`src/rtl/cache_pkg.sv`:
```
// Shared types and width helpers for the N-way write-back cache.
// Widths are functions so each instance derives them from its own parameters.
package cache_pkg;

    typedef enum logic [2:0] {
        IDLE,
        LOOKUP,
        WRITEBACK,
        REFILL,
        RESPOND
    } state_t;

    function automatic int index_w(input int num_sets);
        return $clog2(num_sets);
    endfunction

    function automatic int tag_w(input int addr_width, input int num_sets);
        return addr_width - $clog2(num_sets);
    endfunction

    function automatic int way_w(input int num_ways);
        return (num_ways > 1) ? $clog2(num_ways) : 1;
    endfunction

endpackage

```
`src/rtl/cache_lru_age.sv`:
```
// Per-set LRU age tracking: victim selection for the addressed set and
// age update on every access to that set.
module cache_lru_age
    import cache_pkg::*;
#(
    parameter int NUM_WAYS = 4,
    parameter int NUM_SETS = 8
) (
    input  logic                          clk,
    input  logic                          rst,
    input  logic [index_w(NUM_SETS)-1:0]  set_idx,
    input  logic [NUM_WAYS-1:0]           valid_mask,
    output logic [way_w(NUM_WAYS)-1:0]    victim,
    input  logic                          upd_en,
    input  logic [way_w(NUM_WAYS)-1:0]    upd_way
);

    localparam int WAY_W = way_w(NUM_WAYS);

    logic [NUM_WAYS-1:0][WAY_W-1:0] ages [NUM_SETS];
    logic [WAY_W-1:0]               max_age;

    // Ages start as the way index, so they stay a permutation of 0..NUM_WAYS-1.
    always_comb begin
        victim  = '0;
        max_age = '0;
        for (int unsigned w = 0; w < NUM_WAYS; w++) begin
            if (ages[set_idx][w] > max_age) begin
                max_age = ages[set_idx][w];
                victim  = WAY_W'(w);
            end
        end
        for (int unsigned w = NUM_WAYS; w > 0; w--) begin
            if (!valid_mask[w-1]) victim = WAY_W'(w - 1);
        end
    end

    always_ff @(posedge clk or posedge rst) begin
        if (rst) begin
            for (int unsigned s = 0; s < NUM_SETS; s++) begin
                for (int unsigned w = 0; w < NUM_WAYS; w++) begin
                    ages[s][w] <= WAY_W'(w);
                end
            end
        end else if (upd_en) begin
            for (int unsigned w = 0; w < NUM_WAYS; w++) begin
                if (WAY_W'(w) == upd_way)
                    ages[set_idx][w] <= '0;
                else if (ages[set_idx][w] < ages[set_idx][upd_way])
                    ages[set_idx][w] <= ages[set_idx][w] + 1'b1;
            end
        end
    end

endmodule

```
`src/rtl/cache_nway_wb.sv`:
```
// N-way set-associative write-back, write-allocate cache, one word per line,
// with a single outstanding request and a simple req/ack memory port.
module cache_nway_wb
    import cache_pkg::*;
#(
    parameter int ADDR_WIDTH = 11,
    parameter int DATA_WIDTH = 11,
    parameter int NUM_WAYS   = 4,
    parameter int NUM_SETS   = 8
) (
    input  logic                  clk,
    input  logic                  rst,
    input  logic [ADDR_WIDTH-1:0] addr,
    input  logic                  read,
    input  logic                  write,
    input  logic [DATA_WIDTH-1:0] write_data,
    output logic                  ready,
    output logic [DATA_WIDTH-1:0] read_data,
    output logic                  resp_valid,
    output logic                  hit,
    output logic                  mem_req,
    output logic                  mem_we,
    output logic [ADDR_WIDTH-1:0] mem_addr,
    output logic [DATA_WIDTH-1:0] mem_wdata,
    input  logic [DATA_WIDTH-1:0] mem_rdata,
    input  logic                  mem_ack
);

    localparam int INDEX_W = index_w(NUM_SETS);
    localparam int TAG_W   = tag_w(ADDR_WIDTH, NUM_SETS);
    localparam int WAY_W   = way_w(NUM_WAYS);

    state_t                             state;
    logic [ADDR_WIDTH-1:0]              req_addr;
    logic                               req_write;
    logic [DATA_WIDTH-1:0]              req_wdata;
    logic [WAY_W-1:0]                   victim_q;
    logic [NUM_SETS-1:0][NUM_WAYS-1:0]  valid;
    logic [NUM_SETS-1:0][NUM_WAYS-1:0]  dirty;
    logic [TAG_W-1:0]                   tag_arr  [NUM_SETS][NUM_WAYS];
    logic [DATA_WIDTH-1:0]              data_arr [NUM_SETS][NUM_WAYS];

    logic [INDEX_W-1:0]    req_idx;
    logic [TAG_W-1:0]      req_tag;
    logic                  hit_any;
    logic [WAY_W-1:0]      hit_way;
    logic [WAY_W-1:0]      victim;
    logic                  lru_upd;
    logic [WAY_W-1:0]      lru_way;
    logic                  line_we;
    logic [WAY_W-1:0]      line_way;
    logic [DATA_WIDTH-1:0] line_wdata;

    assign req_idx = req_addr[INDEX_W-1:0];
    assign req_tag = req_addr[ADDR_WIDTH-1:INDEX_W];

    always_comb begin
        hit_any = 1'b0;
        hit_way = '0;
        for (int unsigned w = 0; w < NUM_WAYS; w++) begin
            if (valid[req_idx][w] && tag_arr[req_idx][w] == req_tag) begin
                hit_any = 1'b1;
                hit_way = WAY_W'(w);
            end
        end
    end

    assign lru_upd = (state == LOOKUP && hit_any) || (state == REFILL && mem_ack);
    assign lru_way = (state == REFILL) ? victim_q : hit_way;

    cache_lru_age #(
        .NUM_WAYS (NUM_WAYS),
        .NUM_SETS (NUM_SETS)
    ) u_lru (
        .clk        (clk),
        .rst        (rst),
        .set_idx    (req_idx),
        .valid_mask (valid[req_idx]),
        .victim     (victim),
        .upd_en     (lru_upd),
        .upd_way    (lru_way)
    );

    always_comb begin
        line_we    = 1'b0;
        line_way   = hit_way;
        line_wdata = req_wdata;
        if (state == LOOKUP && hit_any && req_write) begin
            line_we = 1'b1;
        end else if (state == REFILL && mem_ack) begin
            line_we    = 1'b1;
            line_way   = victim_q;
            line_wdata = req_write ? req_wdata : mem_rdata;
        end
    end

    // Tag/data storage has no reset; valid bits gate every use.
    always_ff @(posedge clk) begin
        if (line_we) begin
            data_arr[req_idx][line_way] <= line_wdata;
            tag_arr[req_idx][line_way]  <= req_tag;
        end
    end

    always_ff @(posedge clk or posedge rst) begin
        if (rst) begin
            state      <= IDLE;
            valid      <= '0;
            dirty      <= '0;
            ready      <= 1'b1;
            resp_valid <= 1'b0;
            hit        <= 1'b0;
            mem_req    <= 1'b0;
            mem_we     <= 1'b0;
            read_data  <= '0;
            mem_addr   <= '0;
            mem_wdata  <= '0;
            req_addr   <= '0;
            req_write  <= 1'b0;
            req_wdata  <= '0;
            victim_q   <= '0;
        end else begin
            case (state)
                IDLE: begin
                    if (read || write) begin
                        req_addr  <= addr;
                        req_write <= write && !read;
                        req_wdata <= write_data;
                        ready     <= 1'b0;
                        state     <= LOOKUP;
                    end
                end
                LOOKUP: begin
                    victim_q <= victim;
                    if (hit_any) begin
                        if (req_write) begin
                            dirty[req_idx][hit_way] <= 1'b1;
                            read_data               <= req_wdata;
                        end else begin
                            read_data <= data_arr[req_idx][hit_way];
                        end
                        resp_valid <= 1'b1;
                        hit        <= 1'b1;
                        state      <= RESPOND;
                    end else if (valid[req_idx][victim] && dirty[req_idx][victim]) begin
                        mem_req   <= 1'b1;
                        mem_we    <= 1'b1;
                        mem_addr  <= {tag_arr[req_idx][victim], req_idx};
                        mem_wdata <= data_arr[req_idx][victim];
                        state     <= WRITEBACK;
                    end else begin
                        mem_req  <= 1'b1;
                        mem_we   <= 1'b0;
                        mem_addr <= req_addr;
                        state    <= REFILL;
                    end
                end
                WRITEBACK: begin
                    // mem_req stays high straight into the refill of the request address.
                    if (mem_ack) begin
                        mem_we   <= 1'b0;
                        mem_addr <= req_addr;
                        state    <= REFILL;
                    end
                end
                REFILL: begin
                    if (mem_ack) begin
                        mem_req                  <= 1'b0;
                        valid[req_idx][victim_q] <= 1'b1;
                        dirty[req_idx][victim_q] <= req_write;
                        read_data                <= line_wdata;
                        resp_valid               <= 1'b1;
                        hit                      <= 1'b0;
                        state                    <= RESPOND;
                    end
                end
                RESPOND: begin
                    resp_valid <= 1'b0;
                    hit        <= 1'b0;
                    ready      <= 1'b1;
                    state      <= IDLE;
                end
                default: state <= IDLE;
            endcase
        end
    end

endmodule

```
`config.mk`:
```
export PLATFORM = ihp-sg13g2
export DESIGN_NAME = cache_nway_wb
export DESIGN_NICKNAME = d
export VERILOG_FILES = /design/src/rtl/cache_pkg.sv /design/src/rtl/cache_lru_age.sv /design/src/rtl/cache_nway_wb.sv
export SDC_FILE = /design/constraint.sdc
export NUM_CORES = 1
export LEC_CHECK = 0
export CAP_MARGIN = 30
export CORE_UTILIZATION = 57
export CTS_BUF_LIST = sg13g2_buf_2 sg13g2_buf_4 sg13g2_buf_8
export DETAILED_ROUTE_END_ITERATION = 7
export DONT_BUFFER_PORTS = 1
export PLACE_DENSITY = 0.91
export SLEW_MARGIN = 0
export SYNTH_ARGS = -nofsm -noshare
export SYNTH_HDL_FRONTEND = slang
export SYNTH_SLANG_ARGS = --single-unit
```
`constraint.sdc`:
```
create_clock -name clk -period 4.74 [get_ports clk]
set_clock_uncertainty 0.15 [all_clocks]
set_input_delay 0.948 -clock clk [delete_from_list [all_inputs] [get_ports clk]]
set_output_delay 0.948 -clock clk [all_outputs]
set_load 0.01 [all_outputs]
```
==> PnR_summary.wiki, run 1 <==
{| class="wikitable"
! Metric !! Value
|-
| Worst IR Drop VDD || 8.99 mV
|-
| Crit path required time || 4.86 ns
|-
| Maximum Capacitance Violations || 0
|-
| Clock period minus final worst setup slack || 4.37 ns
|-
| Clock share of power || 0.171
|-
| DRC violation total after the first TritonRoute iteration || 2869
|-
| Average detailed-routed wire length per instance || 36.2 um
|-
| I/O pin total || 76
|-
| Antenna Nets Post-Route || 0
|-
| Die Width || 387 um
|-
| Worst Max-Slew Pin Slew || 1.32 ns
|-
| Number of distinct standard cells referenced by the synthesized netlist || 43
|-
| DRC viols || 0
|-
| Maximum buffer depth of the clock tree || 3
|-
| Share of final-layout standard cells stronger than drive strength 1 || 0.0460
|-
| Arrival time at the worst endpoint || 4.49 ns
|-
| Outcome || finished with violations
|-
| Num tapcells || 0
|-
| Synth area leaders || sg13g2_dfrbpq_1, sg13g2_mux2_1, sg13g2_o21ai_1
|-
| Most used DFF post-synth || sg13g2_dfrbpq_1
|-
| Effective utilization at floorplan || 0.578
|-
| Hold Crit Class || reg2reg
|-
| Number of buffers created by CTS || 118
|-
| Unrepaired setup endpoints after global routing || no
|-
| CTS tree || done
|-
| Final max-slew violation count || 0
|-
| Total routing resource utilization after global routing || 0.134
|-
| Number of non-filler instances in the completed layout || 4394
|-
| Setup tns final || 0 ns
|-
| Failing checks || max-fanout violations
|-
| I/O Buffers || 0
|-
| Leak || 3340 nW
|-
| Final estimated routing congestion in global placement || 0.570
|-
| Synth Register Bits || 802
|-
| Final Hold Fails || 0
|-
| Die height || 387 um
|-
| Max-Slew Margin vs Limit || 0.475
|-
| Number of antenna diodes || 0
|-
| Vias in the first global route || 29800
|-
| Switching power total || 6.35 mW
|-
| Maximum clock frequency || 229 MHz
|-
| Number of instances in the synthesized netlist || 3602
|-
| Synth Warn # || 1
|-
| Average via count per standard cell || 7.09
|-
| Layout net count || 4421
|-
| Number of max-fanout violations in the final report || 1
|-
| Total power draw || 21.6 mW
|-
| Initial antenna violation count || 0
|-
| Residual overflow from global routing || 0
|-
| Filler cells || 5575
|-
| Crit Path Category || reg2reg
|-
| Cell area after technology mapping || 70800 um2
|-
| Largest net degree at the start of global routing || 17
|-
| Number of detailed-routing iterations run before antenna repair || 5
|-
| Post-CTS setup repair buffer count || 0
|-
| Global-route wire length before repair || 234000 um
|-
| Detailed-route wire length || 159000 um
|-
| Clock tree root driver cell || sg13g2_buf_8
|-
| Number of cells upsized or downsized after cts || 0
|-
| Post-layout utilization of the core || 0.629
|-
| Clock transition at path regs || 0.03 ns
|-
| FP Rows || 92
|-
| DP Wirelength || 120000 um
|-
| Placeable core area || 122000 um2
|-
| Source-to-sink clock delay at the later pin of the worst-skew pair || 0.41 ns
|-
| Largest area contributor in the synthesized netlist || sg13g2_dfrbpq_1
|-
| Proportion of synthesized chip area in sequential cells || 0.555
|-
| Cells after DPL || 4263
|-
| Reg power frac || 0.531
|-
| Area growth syn-to-layout || 8.73%
|-
| Final setup violating endpoints || 0
|-
| CP endpoint kind || flop
|-
| Category of the worst setup path launch point || flop
|-
| Share of power burned in combinational logic || 0.298
|-
| Post-route worst hold slack || 0.133 ns
|-
| Number of hold buffers added after cts || 0
|-
| Synthesized area per cell || 19.6 um2
|-
| Power density over the cells || 281 nW/um2
|-
| Share of total power consumed by net switching || 0.294
|-
| Area share of the leading cell type in the synthesized netlist || 0.555
|-
| Peak fanout along the critical path || 8
|-
| Via count || 31100
|-
| Internal power component || 15.3 mW
|-
| Die Footprint || 150000 um2
|-
| Clock tree sinks || 802
|-
| CTS H-tree lvls || 4
|-
| Final period utilization || 0.921
|}
==> state kept, by name (all words and copies together), names as in the netlist <==
register / count
data_arr: 352
dirty: 32
hit: 1
mem_addr: 11
mem_req: 1
mem_wdata: 11
mem_we: 1
read_data: 11
ready: 1
req_addr: 11
req_wdata: 11
req_write: 1
resp_valid: 1
state: 3
tag_arr: 256
u_lru.ages: 64
valid: 32
victim_q: 2
==> cell families after synthesis <==
kind of cell | synth area share
flip-flops | 0.555
other | 0.000103
AO/OA/AOI/OAI | 0.135
multiplexers | 0.123
XOR/XNOR | 0.00657
buffers and inverters | 0.0733
AND/OR/NAND/NOR | 0.106
==> cells in the mapped netlist (2+ instances only) <==
master and number:
sg13g2_dfrbpq_1 802, sg13g2_mux2_1 376, sg13g2_nand2_1 337, sg13g2_o21ai_1 321
sg13g2_nor2_1 276, sg13g2_a21oi_1 275, sg13g2_a22oi_1 263, sg13g2_buf_1 175
sg13g2_buf_4 107, sg13g2_buf_2 87, sg13g2_inv_1 69, sg13g2_and2_1 60
sg13g2_a21o_1 55, sg13g2_mux4_1 49, sg13g2_a221oi_1 42, sg13g2_and4_1 34
sg13g2_buf_8 33, sg13g2_nand4_1 32, sg13g2_nand3_1 29, sg13g2_nor2b_1 29
sg13g2_xnor2_1 26, sg13g2_nand2b_1 18, sg13g2_nand2_2 16, sg13g2_or2_1 13
sg13g2_nor3_1 10, sg13g2_nand3b_1 9, sg13g2_nor3_2 9, sg13g2_buf_16 8
sg13g2_nor4_1 8, sg13g2_or3_1 6, sg13g2_xor2_1 6, sg13g2_and3_1 5
sg13g2_nor2b_2 3, sg13g2_inv_2 2, sg13g2_inv_4 2, sg13g2_nor2_2 2
sg13g2_or4_1 2
==> critical path, cell delays in order (launching register included) <==
cell	delay, ns
sg13g2_dfrbpq_1	0.28
sg13g2_buf_2	0.23
sg13g2_buf_1	0.19
sg13g2_buf_1	0.21
sg13g2_buf_1	0.26
sg13g2_buf_1	0.29
sg13g2_nor2_1	0.09
sg13g2_or3_1	0.14
sg13g2_a221oi_1	0.47
sg13g2_nor2b_1	0.21
sg13g2_nor4_1	0.07
sg13g2_nor4_1	0.29
sg13g2_mux2_1	0.17
sg13g2_a22oi_1	0.21
sg13g2_nor2_1	0.52
sg13g2_buf_1	0.28
sg13g2_nor2_1	0.09
sg13g2_a21oi_1	0.07
==> final timing paths <==
path / slack, ns / end / cells after the start / from
worst max-delay path: 0.37 / mem_wdata[2] / 17 / req_addr[0]
worst min-delay path: 0.13 / data_arr[4][18] / 2 / data_arr[4][18]
worst max register to register: 0.37 / mem_wdata[2] / 17 / req_addr[0]
worst min register to register: 0.13 / data_arr[4][18] / 2 / data_arr[4][18]
max in group asynchronous: 2.58 / valid[15] / 5 / rst
min in group asynchronous: 0.91 / u_lru.ages[21] / 2 / rst
==> per-stage QoR <==
| step | setup WS (ns) | cell area, um2 |
|---|---|---|
| 2_1_floorplan | 0.144 | 75200 |
| 3_3_place_gp | 0.727 | 73900 |
| 3_5_place_dp | 0.617 | 73900 |
| 4_1_cts | 0.536 | 76900 |
| 5_1_grt | 0.222 | 76900 |
| 6_report | 0.373 | 76900 |
==> power groups by stage <==
| stage | Combinational, mW | Clock (mW) | Sequential [mW] |
|---|---|---|---|
| 2_1_floorplan | 4.91 | 0 | 11.3 |
| 3_3_place_gp | 6.00 | 0 | 11.5 |
| 3_5_place_dp | 6.20 | 0 | 11.6 |
| 4_1_cts | 6.25 | 3.66 | 11.5 |
| 5_1_grt | 6.82 | 3.88 | 11.6 |
| 6_report | 6.45 | 3.69 | 11.5 |
==> placed cells by master, fill, tap and decap left out, types with 10 or more instances in the layout <==
master	count
sg13g2_xnor2_1	26
sg13g2_mux4_1	49
sg13g2_and2_1	60
sg13g2_tiehi	608
sg13g2_a221oi_1	42
sg13g2_o21ai_1	321
sg13g2_nor2_1	276
sg13g2_nor3_1	10
sg13g2_nand4_1	32
sg13g2_nand2_2	16
sg13g2_a21o_1	55
sg13g2_and4_1	34
sg13g2_nor2b_1	29
sg13g2_nand2b_1	18
sg13g2_nand2_1	337
sg13g2_buf_1	431
sg13g2_or2_1	13
sg13g2_inv_1	70
sg13g2_buf_2	28
sg13g2_nand3_1	29
sg13g2_a22oi_1	263
sg13g2_mux2_1	376
sg13g2_a21oi_1	275
sg13g2_buf_8	130
sg13g2_dfrbpq_1	802
==> final cells by class <==
type	instances	area, um2	share of cell area
Clock inverter	2	16.3	0.000212
Clock buffer	129	3040	0.0396
Multi-Input combinational cell	2315	26300	0.342
Timing Repair Buffer	464	3460	0.0450
Inverter	74	430	0.00559
Sequential cell	802	39300	0.511
Tie cell	608	4410	0.0574
==> routing by layer <==
metal   global-route usage  routed length [um]  vias to the layer above
Metal5             0.00151                 920                        -
Metal4              0.0137               14800                       93
Metal1                   -                   -                    14300
Metal3               0.211               69200                     1975
Metal2               0.322               74400                    14700
No activity file was read; power rests on OpenSTA's default activity.
==> inputs of run 2 (changes only) <==
--- a/config.mk
+++ b/config.mk
@@ -11,6 +11,7 @@
 export DETAILED_ROUTE_END_ITERATION = 7
 export DONT_BUFFER_PORTS = 1
 export PLACE_DENSITY = 0.91
+export RECOVER_POWER = 100
 export SLEW_MARGIN = 0
 export SYNTH_ARGS = -nofsm -noshare
 export SYNTH_HDL_FRONTEND = slang
==> PnR_summary.wiki, run 2 (synthesis gave the netlist of run 1 again) <==
{| class="wikitable"
! Metric !! Value
|-
| Number of detailed-routing iterations run before antenna repair || 5 (unchanged)
|-
| Average via count per standard cell || 7.04 (-0.69%)
|-
| Final max-slew violation count || 0 (unchanged)
|-
| Die height || 387 um (unchanged)
|-
| Setup tns final || 0 ns (unchanged)
|-
| Clock tree sinks || 802 (unchanged)
|-
| Hold Crit Class || reg2reg
|-
| Final setup violating endpoints || 0 (unchanged)
|-
| DRC viols || 0 (unchanged)
|-
| Final Hold Fails || 0 (unchanged)
|-
| Clock tree root driver cell || sg13g2_buf_8
|-
| Most frequent cells in the layout || sg13g2_dfrbpq_1, sg13g2_tiehi, sg13g2_buf_1
|-
| Global-route wire length before repair || 234000 um (unchanged)
|-
| Peak fanout along the critical path || 8 (unchanged)
|-
| Vias in the first global route || 29800 (unchanged)
|-
| Final period utilization || 0.937 (+0.0154)
|-
| Antenna Nets Post-Route || 0 (unchanged)
|-
| Maximum buffer depth of the clock tree || 3 (unchanged)
|-
| Area growth syn-to-layout || 8.43%
|-
| DP Wirelength || 120000 um (unchanged)
|-
| Die Footprint || 150000 um2 (unchanged)
|-
| Crit path required time || 4.86 ns (about the same)
|-
| Final estimated routing congestion in global placement || 0.570 (unchanged)
|-
| Maximum clock frequency || 225 MHz (-1.6%)
|-
| Reg2reg start || req_addr[2]
|-
| Failing checks || max-fanout violations
|-
| Number of hold buffers added after cts || 0 (unchanged)
|-
| CP endpoint kind || flop
|-
| Detailed-route wire length || 159000 um (-0.16%)
|-
| Max-Slew Margin vs Limit || 0.463 (-0.0127)
|-
| Via count || 30900 (-0.69%)
|-
| CTS H-tree lvls || 4 (unchanged)
|-
| Reg-to-reg slack, setup || 0.30 ns (-0.07 ns)
|-
| I/O Buffers || 0 (unchanged)
|-
| Worst Max-Slew Pin Slew || 1.35 ns (+0.0319 ns)
|-
| Clock period minus final worst setup slack || 4.44 ns (+0.0730 ns)
|-
| Cells after DPL || 4263 (unchanged)
|-
| Post-layout utilization of the core || 0.627 (-0.00169)
|-
| Effective utilization at floorplan || 0.578 (unchanged)
|-
| Share of final-layout standard cells stronger than drive strength 1 || 0.0346 (-0.0114)
|-
| Arrival time at the worst endpoint || 4.56 ns (+0.07 ns)
|-
| Clock transition at path regs || 0.03 ns (about the same)
|-
| Maximum Capacitance Violations || 0 (unchanged)
|-
| Leak || 3340 nW (+0.18%)
|-
| Residual overflow from global routing || 0 (unchanged)
|-
| Initial antenna violation count || 0 (unchanged)
|-
| Number of max-fanout violations in the final report || 1 (unchanged)
|-
| Number of non-filler instances in the completed layout || 4394 (unchanged)
|-
| Category of the worst setup path launch point || flop
|-
| Layout net count || 4421 (unchanged)
|-
| Number of cells upsized or downsized after cts || 0 (unchanged)
|-
| Total routing resource utilization after global routing || 0.134 (unchanged)
|-
| I/O pin total || 76 (unchanged)
|-
| Crit Path Category || reg2reg
|-
| Unrepaired setup endpoints after global routing || no
|-
| CTS tree || done
|-
| Die Width || 387 um (unchanged)
|-
| Placeable core area || 122000 um2 (unchanged)
|-
| Post-CTS setup repair buffer count || 0 (unchanged)
|-
| Source-to-sink clock delay at the later pin of the worst-skew pair || 0.41 ns (about the same)
|-
| Power density over the cells || 281 nW/um2 (about the same)
|-
| Launch point of the worst hold path || valid[16]
|-
| Average detailed-routed wire length per instance || 36.2 um (-0.16%)
|-
| Largest register FFs || 352 (unchanged)
|-
| Num tapcells || 0 (unchanged)
|-
| FP Rows || 92 (unchanged)
|-
| Commonest non-fill, non-tap cell in the layout || sg13g2_dfrbpq_1
|-
| DRC violation total after the first TritonRoute iteration || 2752 (-4.1%)
|-
| Number of buffers created by CTS || 118 (unchanged)
|-
| Number of antenna diodes || 0 (unchanged)
|-
| Largest net degree at the start of global routing || 17 (unchanged)
|-
| Start point of the critical path || req_addr[2]
|-
| Worst IR Drop VDD || 8.98 mV (-0.14%)
|-
| Biggest registers after layout || data_arr (352), tag_arr (256), u_lru.ages (64)
|-
| Register name with the most flops || data_arr
|-
| Outcome || finished with violations
|}
[run 2: worst max-delay path, cell delays in order (launching register included)]
cell,delay (ns)
sg13g2_dfrbpq_1,0.25
sg13g2_buf_1,0.19
sg13g2_buf_1,0.20
sg13g2_buf_1,0.20
sg13g2_inv_1,0.16
sg13g2_buf_1,0.25
sg13g2_nand3_1,0.08
sg13g2_nand4_1,0.22
sg13g2_xor2_1,0.15
sg13g2_nor3_1,0.22
sg13g2_and4_1,0.30
sg13g2_nor3_1,0.09
sg13g2_a21o_1,0.20
sg13g2_inv_1,0.11
sg13g2_nand3_1,0.27
sg13g2_nor2_1,0.52
sg13g2_buf_1,0.47
sg13g2_mux2_1,0.25
[run 2: where the power goes]
group          internal, mW  switching (mW)
sequential             10.9           0.599
clock                  2.00            1.69
combinational          2.38            4.02
total                  15.3            6.31
[run 2: stage by stage]
| stage | hold slack [ns] | total power [mW] | cell area, um2 | setup slack, ns |
|---|---|---|---|---|
| floorplan | 0.110 | 16.2 | 75200 | 0.144 |
| global placement | 0.121 | 17.5 | 73900 | 0.727 |
| finish | 0.134 | 21.6 | 76700 | 0.300 |
| detailed placement | 0.126 | 17.8 | 73900 | 0.617 |
| CTS | 0.135 | 21.4 | 76900 | 0.536 |
| global route | 0.143 | 22.2 | 76700 | 0.136 |
[run 2: layer usage]
layer	share of wire	up-vias	wire length, um	GRT usage
Metal5	0.0063	-	1000	0.00151
Metal4	0.091	84	14500	0.0137
Metal3	0.43	1901	68900	0.211
Metal2	0.47	14600	74600	0.322
Metal1	-	14300	-	-
[run 2: path summary, 6_finish.rpt]
path | to | cells past startpoint
max | tag_arr[0][18] | 17
min | valid[16] | 1
max reg2reg | tag_arr[0][18] | 17
min reg2reg | valid[16] | 1
max in group asynchronous | valid[15] | 5
min in group asynchronous | u_lru.ages[21] | 2
[run 2: cell type report]
cell class / instances / area, um2
Clock inverter: 2 / 16.3
Timing Repair Buffer: 464 / 3380
Sequential cell: 802 / 39300
Inverter: 74 / 423
Clock buffer: 129 / 3040
Fill cell: 5605 / 45600
Tie cell: 608 / 4410
Multi-Input combinational cell: 2315 / 26200
==> inputs of run 3 (changes only) <==
--- a/config.mk
+++ b/config.mk
@@ -6,6 +6,7 @@
 export NUM_CORES = 1
 export LEC_CHECK = 0
 export CAP_MARGIN = 30
+export CORE_ASPECT_RATIO = 2
 export CORE_UTILIZATION = 57
 export CTS_BUF_LIST = sg13g2_buf_2 sg13g2_buf_4 sg13g2_buf_8
 export DETAILED_ROUTE_END_ITERATION = 7
==> constraint.sdc (replaced) <==
create_clock -name clk -period 4.74 [get_ports clk]
set_clock_uncertainty 0.15 [all_clocks]
set_input_delay 0.237 -clock clk [delete_from_list [all_inputs] [get_ports clk]]
set_output_delay 0.237 -clock clk [all_outputs]
set_load 0.01 [all_outputs]
==> PnR_summary.wiki, run 3 (synthesis gave the netlist of run 1 again) <==
{| class="wikitable"
! Metric !! Value
|-
| Final period utilization || 0.922 (-0.0145)
|-
| Number of max-fanout violations in the final report || 1 (unchanged)
|-
| Power density over the cells || 281 nW/um2 (-0.16%)
|-
| Worst Max-Slew Pin Slew || 0.758 ns (-0.590 ns)
|-
| Maximum Capacitance Violations || 0 (unchanged)
|-
| Internal power component || 15.3 mW (+0.13%)
|-
| Failing checks || max-fanout violations
|-
| Initial antenna violation count || 1 (+1)
|-
| Reg2reg start || req_addr[1]
|-
| Via count || 32400 (+4.8%)
|-
| Peak fanout along the critical path || 8 (unchanged)
|-
| Clock share of power || 0.171 (about the same)
|-
| Outcome || finished with violations
|-
| Max-Slew Margin vs Limit || 0.698 (+0.235)
|-
| Clock period minus final worst setup slack || 4.37 ns (-0.0687 ns)
|-
| Vias in the first global route || 30000 (+0.46%)
|-
| Clock tree sinks || 802 (unchanged)
|-
| Post-route worst hold slack || 0.0657 ns (-0.0679 ns)
|-
| Number of non-filler instances in the completed layout || 4417 (+0.52%)
|-
| DP Wirelength || 130000 um (+7.7%)
|-
| I/O pin total || 76 (unchanged)
|-
| Crit-path cells || buf_1, buf_1, buf_1, buf_4, mux4_1, and2_1, a21oi_1, nor4_1, and4_1, nor3_2, a21oi_1, nand3b_1, nor2_1, buf_2, mux2_1
|-
| Reg-to-reg slack, setup || 0.37 ns (+0.07 ns)
|-
| Average detailed-routed wire length per instance || 37.8 um (+4.3%)
|-
| Placeable core area || 123000 um2 (+0.63%)
|-
| Crit Path Category || reg2reg
|-
| Crit path required time || 4.85 ns (about the same)
|-
| Effective utilization at floorplan || 0.575 (-0.00360)
|-
| Final setup violating endpoints || 0 (unchanged)
|-
| Switching power total || 6.38 mW (+1.2%)
|-
| Hold Crit Class || in2reg
|-
| Number of cells upsized or downsized after cts || 0 (unchanged)
|-
| Crit path top cell by count || sg13g2_buf_1
|-
| Antenna Nets Post-Route || 0 (unchanged)
|-
| Unrepaired setup endpoints after global routing || no
|-
| Layout net count || 4445 (+0.54%)
|-
| Category of the worst setup path launch point || flop
|-
| DRC viols || 0 (unchanged)
|-
| Number of antenna diodes || 0 (unchanged)
|-
| Final Hold Fails || 0 (unchanged)
|-
| Biggest registers after layout || data_arr (352), tag_arr (256), u_lru.ages (64)
|-
| Final max-slew violation count || 0 (unchanged)
|-
| Worst hold path depth || 3 (+2)
|-
| Share of total power consumed by net switching || 0.294 (+0.00219)
|-
| Detailed-route wire length || 167000 um (+4.9%)
|-
| Endpoint of the worst register-to-register path || tag_arr[3][29]
|-
| Final estimated routing congestion in global placement || 0.553 (-3.0%)
|-
| Number of hold buffers added after cts || 28 (+28)
|-
| Slowest-stage cell, CP || sg13g2_nor2_1
|-
| Reg power frac || 0.531 (-0.002)
|-
| FP Rows || 131 (+42%)
|-
| Clock transition at path regs || 0.04 ns (about the same)
|-
| Layout Cell Area excl Fill || 77200 um2 (+0.60%)
|-
| I/O Buffers || 0 (unchanged)
|-
| Die Width || 284 um (-27%)
|-
| CTS H-tree lvls || 4 (unchanged)
|-
| Most frequent cells in the layout || sg13g2_dfrbpq_1, sg13g2_tiehi, sg13g2_buf_1
|-
| Average via count per standard cell || 7.34 (+4.2%)
|-
| Num tapcells || 0 (unchanged)
|-
| Largest net degree at the start of global routing || 17 (unchanged)
|-
| Largest register FFs || 352 (unchanged)
|-
| Filler cells || 5650 (+0.80%)
|-
| Placed standard-cell area || 73900 um2 (about the same)
|-
| CP endpoint kind || flop
|-
| Launch point of the worst hold path || mem_rdata[4]
|-
| Post-CTS setup repair buffer count || 0 (unchanged)
|-
| CTS tree || done
|-
| Die height || 533 um (+38%)
|-
| Source-to-sink clock delay at the later pin of the worst-skew pair || 0.40 ns (about the same)
|-
| Worst IR Drop VDD || 4.55 mV (-49%)
|-
| Register name with the most flops || data_arr
|-
| Delay of the slowest cell on the worst path || 0.60 ns (+0.08 ns)
|-
| Leak || 3360 nW (+0.66%)
|-
| Share of power burned in combinational logic || 0.299 (+0.003)
|-
| Reg2reg path depth || 15 (-2)
|-
| DRC violation total after the first TritonRoute iteration || 3684 (+34%)
|-
| Total routing resource utilization after global routing || 0.141 (+0.00655)
|-
| Share of final-layout standard cells stronger than drive strength 1 || 0.0360 (+0.00140)
|-
| Setup tns final || 0 ns (unchanged)
|-
| Commonest non-fill, non-tap cell in the layout || sg13g2_dfrbpq_1
|-
| Cells after DPL || 4259 (-0.094%)
|-
| Clock tree root driver cell || sg13g2_buf_8
|-
| Maximum buffer depth of the clock tree || 3 (unchanged)
|-
| Arrival time at the worst endpoint || 4.48 ns (-0.08 ns)
|-
| Terminating pin of the worst hold path || data_arr[5][4]
|-
| Residual overflow from global routing || 0 (unchanged)
|-
| Maximum clock frequency || 229 MHz (+1.6%)
|-
| Number of detailed-routing iterations run before antenna repair || 5 (unchanged)
|-
| Number of buffers created by CTS || 118 (unchanged)
|-
| Global-route wire length before repair || 242000 um (+3.6%)
|-
| Area growth syn-to-layout || 9.09%
|-
| Die Footprint || 152000 um2 (+1.0%)
|}
-- run 3: cell count changes in the layout (fill, tap and decap cells not counted), sizes merged --
cell         before  now
dlygate4sd3       0   28
buf             593  589
inv              76   75
-- run 3: routing by layer --
| layer | global-route usage | vias up | wire length [um] |
|---|---|---|---|
| Metal1 | - | 14400 | - |
| Metal2 | 0.373 | 15400 | 80100 |
| Metal3 | 0.167 | 2559 | 56500 |
| Metal4 | 0.0497 | 64 | 29800 |
| Metal5 | 0 | - | 382 |
-- run 3: worst max path at each step --
| stage | from | end | slack, ns | cells past startpoint |
|---|---|---|---|---|
| 6_report | req_addr[1] | tag_arr[3][29] | 0.37 | 15 |
| 5_1_grt | req_addr[1] | tag_arr[3][29] | 0.15 | 15 |
| 4_1_cts | req_addr[1] | tag_arr[3][29] | 0.49 | 15 |
| 3_5_place_dp | req_addr[1] | tag_arr[3][26] | 0.51 | 15 |
| 3_3_place_gp | req_addr[1] | tag_arr[3][29] | 0.59 | 15 |
| 2_1_floorplan | rst | dirty[0] | 0.85 | 1 |
-- run 3: power groups by stage --
stage | Clock [mW] | Sequential (mW) | Combinational (mW)
finish | 3.70 | 11.5 | 6.48
CTS | 3.66 | 11.5 | 6.35
detailed placement | 0 | 11.6 | 6.27
floorplan | 0 | 11.3 | 4.91
global placement | 0 | 11.5 | 6.13
global route | 3.89 | 11.6 | 6.86
-- run 3: cell type report --
type | count | area (um2) | area share
inverter | 74 | 428 | 0.00555
tie | 608 | 4410 | 0.0572
clock buffer | 129 | 3040 | 0.0394
sequential | 802 | 39300 | 0.509
multi-input combinational | 2315 | 26200 | 0.339
timing repair buffer | 488 | 3830 | 0.0496
clock inverter | 1 | 18.1 | 0.000235
-- run 3: stage by stage --
stage | setup slack (ns) | power, mW | util
after floorplan | 0.855 | 16.2 | -
after global placement | 0.593 | 17.7 | 0.600
after detailed placement | 0.511 | 17.8 | 0.600
after CTS | 0.494 | 21.5 | 0.629
after global routing | 0.155 | 22.3 | 0.627
final | 0.369 | 21.7 | 0.627
-- run 3: worst max-delay path: cells and delay by family, from the launching register on --
kind	cells	cell delay (ns)
AO/OA/AOI/OAI	2	0.60
flip-flops	1	0.18
multiplexers	2	0.45
buffers and inverters	5	1.27
AND/OR/NAND/NOR	6	1.57
